$ cat config.mk
export PLATFORM = asap7
export DESIGN_NAME = fan_pair_stage
export DESIGN_NICKNAME = d
export VERILOG_FILES = /design/src/rtl/fan_pkg.sv /design/src/rtl/fan_pair_node.sv /design/src/rtl/ks_adder.sv /design/src/rtl/vid_cmp.sv /design/src/rtl/fan_pair_stage.sv
export SDC_FILE = /design/constraint.sdc
export NUM_CORES = 1
export LEC_CHECK = 0
export BUFFER_PORTS_ARGS = -buffer_cell BUFx4_ASAP7_75t_R
export CAP_MARGIN = 20
export CORE_MARGIN = 3
export CORE_UTILIZATION = 55
export CORNER = WC
export CTS_CLUSTER_SIZE = 10
export DETAILED_ROUTE_END_ITERATION = 10
export PLACE_DENSITY = 0.84
export SYNTH_ARGS = -nofsm -noshare
export SYNTH_HDL_FRONTEND = slang
export SYNTH_HIERARCHICAL = 1
export SYNTH_MINIMUM_KEEP_SIZE = 0
export SYNTH_SLANG_ARGS = --single-unit
export TNS_END_PERCENT = 30
$ cat constraint.sdc
# times in ps, capacitances in fF
create_clock -name clk -period 1424 [get_ports clk]
set_input_delay 213.6 -clock clk [delete_from_list [all_inputs] [get_ports clk]]
set_output_delay 213.6 -clock clk [all_outputs]
set_load 5 [all_outputs]
$ cat src/rtl/fan_pkg.sv
// Shared types and helpers for the forwarding adder network.
// Default geometry, fill states and a merge popcount.
package fan_pkg;

    localparam int DEF_LANES = 8;
    localparam int DEF_DW    = 16;
    localparam int DEF_VW    = 3;
    localparam int DEF_CW    = 16;
    localparam int NPAIRS    = DEF_LANES / 2;

    // Widest pair vector the popcount helper handles.
    localparam int MAXP = 32;
    localparam int PCW  = 6;

    typedef logic [DEF_DW-1:0] data_t;
    typedef logic [DEF_VW-1:0] vid_t;

    typedef enum logic [1:0] {
        EMPTY = 2'd0,
        ONE   = 2'd1,
        TWO   = 2'd2
    } fill_e;

    function automatic logic [PCW-1:0] popcount(
        input logic [MAXP-1:0] v
    );
        logic [PCW-1:0] n;
        n = '0;
        for (int i = 0; i < MAXP; i++) begin
            n = n + {{(PCW-1){1'b0}}, v[i]};
        end
        return n;
    endfunction

endpackage

$ cat src/rtl/fan_pair_node.sv
// One lane pair of a FAN level: merge b into a on matching IDs.
// Ports: lanes a/b (data, vid, lvld) -> result lanes + merge flag.
module fan_pair_node #(
    parameter int DW = 16,
    parameter int VW = 3
) (
    input  logic [DW-1:0] a_data,
    input  logic [VW-1:0] a_vid,
    input  logic          a_lvld,
    input  logic [DW-1:0] b_data,
    input  logic [VW-1:0] b_vid,
    input  logic          b_lvld,
    output logic [DW-1:0] ya_data,
    output logic [VW-1:0] ya_vid,
    output logic          ya_lvld,
    output logic [DW-1:0] yb_data,
    output logic [VW-1:0] yb_vid,
    output logic          yb_lvld,
    output logic          merge
);

    logic          vid_eq;
    logic [DW-1:0] sum;

    vid_cmp #(.W(VW)) u_cmp (
        .a  (a_vid),
        .b  (b_vid),
        .eq (vid_eq)
    );

    ks_adder #(.W(DW)) u_add (
        .a   (a_data),
        .b   (b_data),
        .sum (sum)
    );

    assign merge   = a_lvld & b_lvld & vid_eq;
    assign ya_data = merge ? sum : a_data;
    assign ya_lvld = a_lvld;
    assign yb_data = merge ? '0 : b_data;
    assign yb_lvld = b_lvld & ~merge;
    assign ya_vid  = a_vid;
    assign yb_vid  = b_vid;

endmodule

$ cat src/rtl/ks_adder.sv
// Kogge-Stone prefix adder, modulo 2^W (no carry out).
// Ports: a, b (W bits) -> sum (W bits). W >= 2.
module ks_adder #(
    parameter int W = 16
) (
    input  logic [W-1:0] a,
    input  logic [W-1:0] b,
    output logic [W-1:0] sum
);

    localparam int LV = $clog2(W);

    logic [W-1:0] hp;
    logic [W-2:0] g;
    logic [W-2:0] p;
    logic [W-2:0] gn;
    logic [W-2:0] pn;

    // Prefix tree over the low W-1 bits only: the carry out
    // of the top bit is discarded, so it is never built.
    always_comb begin
        hp = a ^ b;
        g  = a[W-2:0] & b[W-2:0];
        p  = hp[W-2:0];
        gn = '0;
        pn = '0;
        for (int l = 0; l < LV; l++) begin
            gn = g;
            pn = p;
            for (int i = 0; i < W - 1; i++) begin
                if (i >= (1 << l)) begin
                    gn[i] = g[i] | (p[i] & g[i-(1<<l)]);
                    pn[i] = p[i] & p[i-(1<<l)];
                end
            end
            g = gn;
            p = pn;
        end
        sum = hp ^ {g, 1'b0};
    end

endmodule

$ cat src/rtl/vid_cmp.sv
// Vector ID comparator.
// Ports: a, b (W bits) -> eq.
module vid_cmp #(
    parameter int W = 3
) (
    input  logic [W-1:0] a,
    input  logic [W-1:0] b,
    output logic         eq
);

    assign eq = (a == b);

endmodule

$ cat src/rtl/fan_pair_stage.sv
// One registered FAN level with a main+skid output buffer.
// Ports: in_* beat (valid/ready), out_* beat, merge_cnt/cnt_clr.
module fan_pair_stage #(
    parameter int LANES = fan_pkg::DEF_LANES,
    parameter int DW    = fan_pkg::DEF_DW,
    parameter int VW    = fan_pkg::DEF_VW,
    parameter int CW    = fan_pkg::DEF_CW
) (
    input  logic               clk,
    input  logic               rst_n,
    input  logic               in_valid,
    output logic               in_ready,
    input  logic [LANES*DW-1:0] in_data,
    input  logic [LANES*VW-1:0] in_vid,
    input  logic [LANES-1:0]   in_lvld,
    output logic               out_valid,
    input  logic               out_ready,
    output logic [LANES*DW-1:0] out_data,
    output logic [LANES*VW-1:0] out_vid,
    output logic [LANES-1:0]   out_lvld,
    output logic [CW-1:0]      merge_cnt,
    input  logic               cnt_clr
);

    import fan_pkg::*;

    localparam int NP = LANES / 2;

    logic [LANES*DW-1:0] c_data;
    logic [LANES*VW-1:0] c_vid;
    logic [LANES-1:0]    c_lvld;
    logic [NP-1:0]       merge_vec;

    for (genvar p = 0; p < NP; p++) begin : g_pair
        fan_pair_node #(.DW(DW), .VW(VW)) u_node (
            .a_data  (in_data[(2*p)*DW +: DW]),
            .a_vid   (in_vid[(2*p)*VW +: VW]),
            .a_lvld  (in_lvld[2*p]),
            .b_data  (in_data[(2*p+1)*DW +: DW]),
            .b_vid   (in_vid[(2*p+1)*VW +: VW]),
            .b_lvld  (in_lvld[2*p+1]),
            .ya_data (c_data[(2*p)*DW +: DW]),
            .ya_vid  (c_vid[(2*p)*VW +: VW]),
            .ya_lvld (c_lvld[2*p]),
            .yb_data (c_data[(2*p+1)*DW +: DW]),
            .yb_vid  (c_vid[(2*p+1)*VW +: VW]),
            .yb_lvld (c_lvld[2*p+1]),
            .merge   (merge_vec[p])
        );
    end

    fill_e state_q;
    fill_e state_d;

    logic accept;
    logic drain;
    logic ld_in;
    logic ld_skid;
    logic ld_mv;

    logic [LANES*DW-1:0] skid_data;
    logic [LANES*VW-1:0] skid_vid;
    logic [LANES-1:0]    skid_lvld;

    // Both flags decode the state register, so in_ready
    // never sees out_ready combinationally.
    assign in_ready  = (state_q != TWO);
    assign out_valid = (state_q != EMPTY);
    assign accept    = in_valid & in_ready;
    assign drain     = out_valid & out_ready;

    always_comb begin
        state_d = state_q;
        ld_in   = 1'b0;
        ld_skid = 1'b0;
        ld_mv   = 1'b0;
        unique case (state_q)
            EMPTY: begin
                if (accept) begin
                    state_d = ONE;
                    ld_in   = 1'b1;
                end
            end
            ONE: begin
                if (accept && drain) begin
                    ld_in = 1'b1;
                end else if (accept) begin
                    state_d = TWO;
                    ld_skid = 1'b1;
                end else if (drain) begin
                    state_d = EMPTY;
                end
            end
            TWO: begin
                if (drain) begin
                    state_d = ONE;
                    ld_mv   = 1'b1;
                end
            end
            default: state_d = EMPTY;
        endcase
    end

    always_ff @(posedge clk or negedge rst_n) begin
        if (!rst_n) begin
            state_q   <= EMPTY;
            out_data  <= '0;
            out_vid   <= '0;
            out_lvld  <= '0;
            skid_data <= '0;
            skid_vid  <= '0;
            skid_lvld <= '0;
        end else begin
            state_q <= state_d;
            if (ld_in) begin
                out_data <= c_data;
                out_vid  <= c_vid;
                out_lvld <= c_lvld;
            end else if (ld_mv) begin
                out_data <= skid_data;
                out_vid  <= skid_vid;
                out_lvld <= skid_lvld;
            end
            if (ld_skid) begin
                skid_data <= c_data;
                skid_vid  <= c_vid;
                skid_lvld <= c_lvld;
            end
        end
    end

    logic [MAXP-1:0] merge_ext;
    logic [PCW-1:0]  n_merge;
    logic [CW:0]     cnt_sum;

    assign merge_ext = MAXP'(merge_vec);
    assign n_merge   = popcount(merge_ext);
    assign cnt_sum   = {1'b0, merge_cnt} + (CW+1)'(n_merge);

    always_ff @(posedge clk or negedge rst_n) begin
        if (!rst_n) begin
            merge_cnt <= '0;
        end else if (cnt_clr) begin
            merge_cnt <= '0;
        end else if (accept) begin
            merge_cnt <= cnt_sum[CW] ? '1 : cnt_sum[CW-1:0];
        end
    end

endmodule

==> results of run 1 <==
==> layer usage <==
metal / part of all wire / up-vias
M1: - / 8342
M2: 0.32 / 12500
M3: 0.45 / 1823
M4: 0.17 / 294
M5: 0.060 / 4
M6: 0 / 2
M7: 0 / -
==> cell families (layout without fill, tap and decap cells) <==
group,count (synthesis),after routing,synth area share
other cells,1,338,0.000140
fa+ha+maj,68,68,0.0301
compound gates,648,648,0.211
simple gates,616,616,0.182
buf+inv,542,766,0.101
flops,338,338,0.409
xor+xnor,128,128,0.0670
==> worst max path at each step <==
stage               from       endpoint  slack, ps
4_1_cts        in_vid[3]  merge_cnt[14]        520
3_3_place_gp   in_vid[3]  merge_cnt[14]        393
6_report       in_vid[4]  merge_cnt[14]        506
3_5_place_dp   in_vid[3]  merge_cnt[14]        387
5_1_grt        in_vid[3]  merge_cnt[14]        488
2_1_floorplan  in_vid[1]  merge_cnt[14]        550
==> sequential cells by signal, indices dropped and copies added (netlist names) <==
register   flops
skid_vid      24
skid_lvld      8
skid_data    128
out_vid       24
out_lvld       8
out_data     128
state_q        2
merge_cnt     16
==> cell usage in the layout (no fill, tap or decap), types with 9 or more instances in the layout <==
master	n
XNOR2x1	20
INVx1	361
AND3x1	16
AOI221x1	9
OR2x2	16
NAND2x1	166
XNOR2x2	16
OR3x1	14
AND4x2	56
AO21x2	52
BUFx4	341
AND4x1	14
AO21x1	372
MAJx2	61
TIEHIx1	338
XOR2x2	80
NOR2x1	169
XOR2x1	12
OA211x2	179
AND2x2	144
BUFx16f	34
DFFASRHQNx1	338
==> per-stage QoR <==
stage | hold slack (ps) | util | instance area [um2] | setup slack, ps | total power [mW]
floorplan | 90.8 | - | 328 | 550 | 0.669
global placement | 99.2 | 0.634 | 355 | 393 | 0.771
detailed placement | 98.9 | 0.634 | 355 | 387 | 0.778
CTS | 81.6 | 0.656 | 367 | 520 | 1.01
global route | 73.4 | 0.656 | 367 | 488 | 1.04
finish | 81.0 | 0.656 | 367 | 506 | 1.01
==> final cells by class <==
type | count | area (um2) | area share
clock buffers | 40 | 12.0 | 0.0326
clock inverters | 3 | 0.437 | 0.00119
inverters | 361 | 15.8 | 0.0430
multi-input cells | 1460 | 153 | 0.418
flip-flops and latches | 338 | 128 | 0.349
well taps | 174 | 5.07 | 0.0138
tie cells | 338 | 14.8 | 0.0403
repair buffers | 362 | 37.4 | 0.102
==> power by group through the flow <==
stage / clock, mW / sequential [mW] / combinational (mW)
global route: 0.238 / 0.367 / 0.434
global placement: 0 / 0.362 / 0.409
detailed placement: 0 / 0.365 / 0.413
floorplan: 0 / 0.357 / 0.312
finish: 0.229 / 0.363 / 0.414
CTS: 0.230 / 0.363 / 0.416
==> worst max-delay path, cell delays in order <==
cell and delay [ps]:
BUFx4 38, XNOR2x1 31, AND3x2 64, NAND3x2 116
INVx1 47, INVx1 34, FAx1 94, FAx1 74
FAx1 83, AND5x1 89, NAND2x1 26, OR4x1 61
OA211x2 56
==> impl_metrics.csv, run 1 <==
group,metric,value,unit
power,vdd.ir_drop.worst,0.000919,V
clock_tree,cts_tree,"done",
yosys,synth.area.top_cells,"DFFASRHQNx1 41%, AO21x1 10%, OA211x2 6.7%",
route,wl_m3,3560,um
setup_path,r2r_end,"skid_data[75]",
power,switching_share,0.344,
yosys,count_leader_synth,"AO21x1",
layout,num_antenna_cells,0,
yosys,seq_area_frac_synth,0.409,
setup_path,critPathRequiredTime,1538,ps
power,power.density_cell_area,2740,nW/um2
floorplan,pin_count,343,
layout,stdcell_count,3076,
setup_path,critical_path_class,"input pin to flip-flop",
setup_path,critical_path_arrival,1032,ps
yosys,yosys_register_bits,338,
layout,ratio_of_cells_with_drive_above_1_in_the_final_layout,0.358,
timing,min_period_over_period,0.645,
floorplan,floorplan.initialDensity,0.560,
timing,fin_setup_tns,0,ps
yosys,synth_largest_area_cell,"DFFASRHQNx1",
power,power.share.sequential,0.361,
clock_tree,ctsResizeCount,0,
job,max-cap-violations,0,
global_routing,grt_use_m4,0.0595,
clock_tree,cts-buffers-inserted,39,
floorplan,core_region_area,559,um2
timing,timing.max_slew.rel_slack,0.143,
global_routing,number_of_global_route_vias_before_repair,21000,
placement,place.detailed.hpwl,5820,um
yosys,synthesis.area_per_instance,0.134,um2
timing,finalHoldViolCount,0,
layout,syn_to_final_growth,17.1,%
timing,finalWorstPathRequiredPeriod,918,ps
timing,max_freq,1090,MHz
route,drc,0,
clock_tree,insertion_delay_of_the_later_clocked_pin_in_the_worst_skew_pair,133,ps
setup_path,timing.reg2reg.worst_path_depth,6,
global_routing,global_route.overflow_total,0,
power,internal_power,0.656,mW
yosys,async_flop_share,1.00,
global_routing,pin_count_of_the_biggest_net_entering_global_routing,112,
timing,worst_slew_pin_slew,274,ps
setup_path,worst-r2r-setup-slack,704,ps
global_routing,global_route.peak_usage_layer,"M2",
clock_tree,path_clk_slew,16,ps
route,drtIter0Drc,667,
power,pwr-share-comb,0.412,
clock_tree,cts_htree_levels,2,
clock_tree,cts-hold-fix-buffers,0,
yosys,post_synth_inst_count,2341,
global_routing,grt_first_pass_wirelength,11900,um
setup_path,worst-path-max-fanout,33,
clock_tree,clock_path_buffers,3,
placement,placed_cells,3033,
route,detailed_route_vias_per_instance,7.48,
global_routing,global_route.usage.total,0.103,
route,antenna_violating_nets_post_route,0,
route,dr_wl_m4,1320,um
placement,place.port_buffers,342,
clock_tree,tritoncts_num_sinks,338,
floorplan,floorplan.die.width,29.9,um
floorplan,die_area,892,um2
route,detail_route.first_pass.iterations,4,
floorplan,die-height,29.9,um
route,total_wirelength_of_the_detailed_routed_design,7860,um
layout,finish.net_count,3072,
setup_path,crit_path_end_kind,"flip-flop",
timing,rsz_0062_raised_after_global_routing,"no",
yosys,synthDistinctLibCells,45,
min_path,hold_path_class,"input pin to asynchronous set/reset pin",
route,vias,23000,
placement,place.gp.congestion,0.604,
yosys,synthesis.area,313,um2
power,switchingPower,0.346,mW
setup_path,startpoint_type,"input pin",
route,route.detailed.wl_per_inst,2.55,um
outcome,status,"completed",
timing,worst_clock_skew,12.7,ps
global_routing,groute.layer.m2.usage,0.218,
yosys,post_synth_most_frequent_cells,"372 x AO21x1, 361 x INVx1, 338 x DFFASRHQNx1, 179 x OA211x2, 169 x NOR2x1",
yosys,postSynth.topFlopCell,"DFFASRHQNx1",
global_routing,m3_track_usage_gr,0.193,
clock_tree,cts_post_setup_buffers_inserted,0,
layout,filler_cell_count,2779,
power,cellLeakagePower,3640,nW
floorplan,row_cnt,87,
timing,slew_viol_final,0,
yosys,ys.warnings.count,44,
route,m2Wirelength,2510,um
power,clockPowerShare,0.227,
yosys,synth_largest_type_area_fraction,0.409,
timing,finalSetupViolCount,0,
clock_tree,cts.root.buffer_cell,"BUFx8",
setup_path,critical_path.reg2reg.startpoint,"state_q[0]",
No activity file was read; power rests on OpenSTA's default activity.
==> run 2: changes to the inputs <==
ABC_AREA = 1   (was not set)
clock period = 925 ps   (was 1424 ps; I/O delays follow)
==> impl_metrics.csv, run 2 <==
group,metric,value,unit
outcome,status,"finished with violations",
outcome,violated_checks,"max-slew violations",
route,drtIter0Drc,526,
timing,worst_slew_pin_slew,323,ps
placement,dpl_cell_area,399,um2
global_routing,number_of_global_route_vias_before_repair,23200,
timing,finalSetupViolCount,0,
clock_tree,cts_tree,"done",
setup_path,critPathSlowestCell,"NOR3x1",
clock_tree,tritoncts_num_sinks,338,
route,wl_m3,4290,um
floorplan,row_cnt,93,
power,cellLeakagePower,3970,nW
yosys,synthesis.area,355,um2
placement,place.gp.congestion,0.581,
timing,fin_setup_tns,0,ps
global_routing,global_route.usage.total,0.103,
floorplan,pin_count,343,
timing,worst_clock_skew,11.3,ps
yosys,count_leader_synth,"NOR2x1",
yosys,ys.warnings.count,44,
yosys,async_flop_share,1.00,
placement,place.detailed.hpwl,6710,um
power,power.total,1.87,mW
layout,finish.net_count,3377,
yosys,synth.area.top_cells,"DFFASRHQNx1 36%, NOR2x1 11%, AO21x1 8.8%",
clock_tree,clock_path_buffers,3,
clock_tree,insertion_delay_of_the_later_clocked_pin_in_the_worst_skew_pair,131,ps
layout,commonest_non_fill_non_tap_cell_in_the_layout,"NOR2x1",
global_routing,grt_first_pass_wirelength,13200,um
clock_tree,ctsResizeCount,0,
yosys,yosys_register_bits,338,
timing,finalHoldWorstSlack,27.6,ps
power,vdd.ir_drop.worst,0.00232,V
yosys,post_synth_inst_count,2611,
global_routing,global_route.overflow_total,0,
yosys,post_synth_most_frequent_cells,"449 x NOR2x1, 355 x AO21x1, 338 x DFFASRHQNx1, 323 x INVx1, 216 x OAI21x1",
timing,timing.max_slew.rel_slack,-0.0100,
clock_tree,cts.root.buffer_cell,"BUFx8",
setup_path,crit_path_end_kind,"flip-flop",
setup_path,critPathRequiredTime,1008,ps
yosys,synthDistinctLibCells,35,
route,m2Wirelength,2870,um
setup_path,worst-path-buf-inv,3,
layout,final_cell_area,412,um2
power,power.density_cell_area,4550,nW/um2
setup_path,critical_path_arrival,824,ps
placement,placed_cells,3394,
floorplan,die_area,986,um2
yosys,postSynth.topFlopCell,"DFFASRHQNx1",
route,vias,24900,
layout,layout_common_cells,"449 x NOR2x1, 355 x AO21x1, 341 x BUFx4",
global_routing,pin_count_of_the_biggest_net_entering_global_routing,104,
route,detail_route.first_pass.iterations,4,
floorplan,floorplan.initialDensity,0.558,
route,drc,0,
clock_tree,cts-buffers-inserted,39,
route,antenna_violating_nets_post_route,0,
route,total_wirelength_of_the_detailed_routed_design,8690,um
job,max-cap-violations,0,
clock_tree,cts_htree_levels,2,
floorplan,floorplan.die.width,31.4,um
setup_path,worst-path-max-fanout,12,
clock_tree,path_clk_slew,16,ps
setup_path,crit_path_cell_trace,"BUFx4, XOR2x2, NOR3x2, NAND3x2, INVx1, INVx1, FAx1, FAx1, AOI21x1, NAND3x1, NOR3x1, NOR2x1, OAI21x1",
layout,stdcell_count,3438,
timing,max_freq,1350,MHz
layout,num_antenna_cells,0,
setup_path,crit_path_max_incr_delay,120,ps
route,dr_wl_m4,1160,um
yosys,synth_largest_type_area_fraction,0.361,
placement,place.port_buffers,342,
route,route.detailed.wl_per_inst,2.53,um
layout,ratio_of_cells_with_drive_above_1_in_the_final_layout,0.244,
layout,reg.largest.list,"out_data (128), skid_data (128)",
yosys,synthesis.area_per_instance,0.136,um2
timing,finalHoldViolCount,0,
layout,syn_to_final_growth,16.1,%
setup_path,critical_path_class,"input pin to flip-flop",
yosys,seq_area_frac_synth,0.361,
timing,finalWorstPathRequiredPeriod,741,ps
timing,slew_viol_final,9,
floorplan,die-height,31.4,um
timing,rsz_0062_raised_after_global_routing,"no",
setup_path,crit_family,"simple AND/OR/NAND/NOR gates",
setup_path,worst-r2r-setup-slack,265,ps
route,detailed_route_vias_per_instance,7.25,
setup_path,startpoint_type,"input pin",
yosys,synth_largest_area_cell,"DFFASRHQNx1",
timing,min_period_over_period,0.801,
min_path,hold_path_class,"input pin to asynchronous set/reset pin",
floorplan,core_region_area,636,um2
[run 2: worst reg2reg max path, stage delays in order, from the launching register on]
cell         delay, ps
DFFASRHQNx1        131
NAND2x2             45
NOR2x2              38
NOR2x2              99
INVx11              61
BUFx24              73
BUFx24              88
OAI22x1             78
[run 2: path summary, 6_finish.rpt]
path,cells past startpoint,start,to
min in group clk,2,in_vid[1],skid_vid[1]
max,13,in_vid[3],merge_cnt[5]
min reg2reg,1,out_vid[15],out_vid[15]
min,2,rst_n,skid_data[38]
max reg2reg,7,state_q[1],out_data[9]
max in group asynchronous,3,rst_n,out_data[93]
[run 2: power breakdown]
| part | internal (mW) | total, mW | switching, mW |
|---|---|---|---|
| sequential | 0.556 | 0.678 | 0.122 |
| clock | 0.214 | 0.347 | 0.133 |
| combinational | 0.377 | 0.849 | 0.470 |
| total | 1.15 | 1.87 | 0.725 |
[run 2: per-stage QoR]
step | setup slack [ps] | util
6_report | 184 | 0.648
5_1_grt | 160 | 0.648
4_1_cts | 185 | 0.646
3_5_place_dp | 54.9 | 0.627
3_3_place_gp | 71.1 | 0.627
2_1_floorplan | 131 | -
[run 2: repair_timing]
item,CTS,global route
setup buffers,0,0
endpoints found under the hold margin,0,1
hold buffers,0,1
[run 2: cells by family (layout without fill, tap and decap cells)]
family / Yosys count / in the layout / synth area share
AO/OA/AOI/OAI: 822 / 822 / 0.256
adder cells (fa/ha/maj): 11 / 11 / 0.00551
flip-flops: 338 / 338 / 0.361
other: 1 / 338 / 0.000123
AND/OR/NAND/NOR: 772 / 772 / 0.214
XOR/XNOR: 169 / 169 / 0.0764
buffers and inverters: 498 / 755 / 0.0864
[run 2: area by class of cell]
| cell class | count | area (um2) |
|---|---|---|
| fill | 3129 | 224 |
| tie | 338 | 14.8 |
| clock buffer | 40 | 12.0 |
| sequential | 338 | 128 |
| inverter | 340 | 15.3 |
| tap | 233 | 6.79 |
| multi-input combinational | 1774 | 196 |
| timing repair buffer | 374 | 38.9 |
| clock inverter | 1 | 0.146 |
[run 2: layer usage]
| layer | up-vias | track usage | share of wire |
|---|---|---|---|
| M5 | 2 | 0.0261 | 0.042 |
| M6 | 0 | 0 | 0 |
| M4 | 267 | 0.0407 | 0.13 |
| M3 | 1654 | 0.210 | 0.49 |
| M7 | - | 0 | 0 |
| M2 | 13800 | 0.223 | 0.33 |
| M1 | 9198 | - | - |
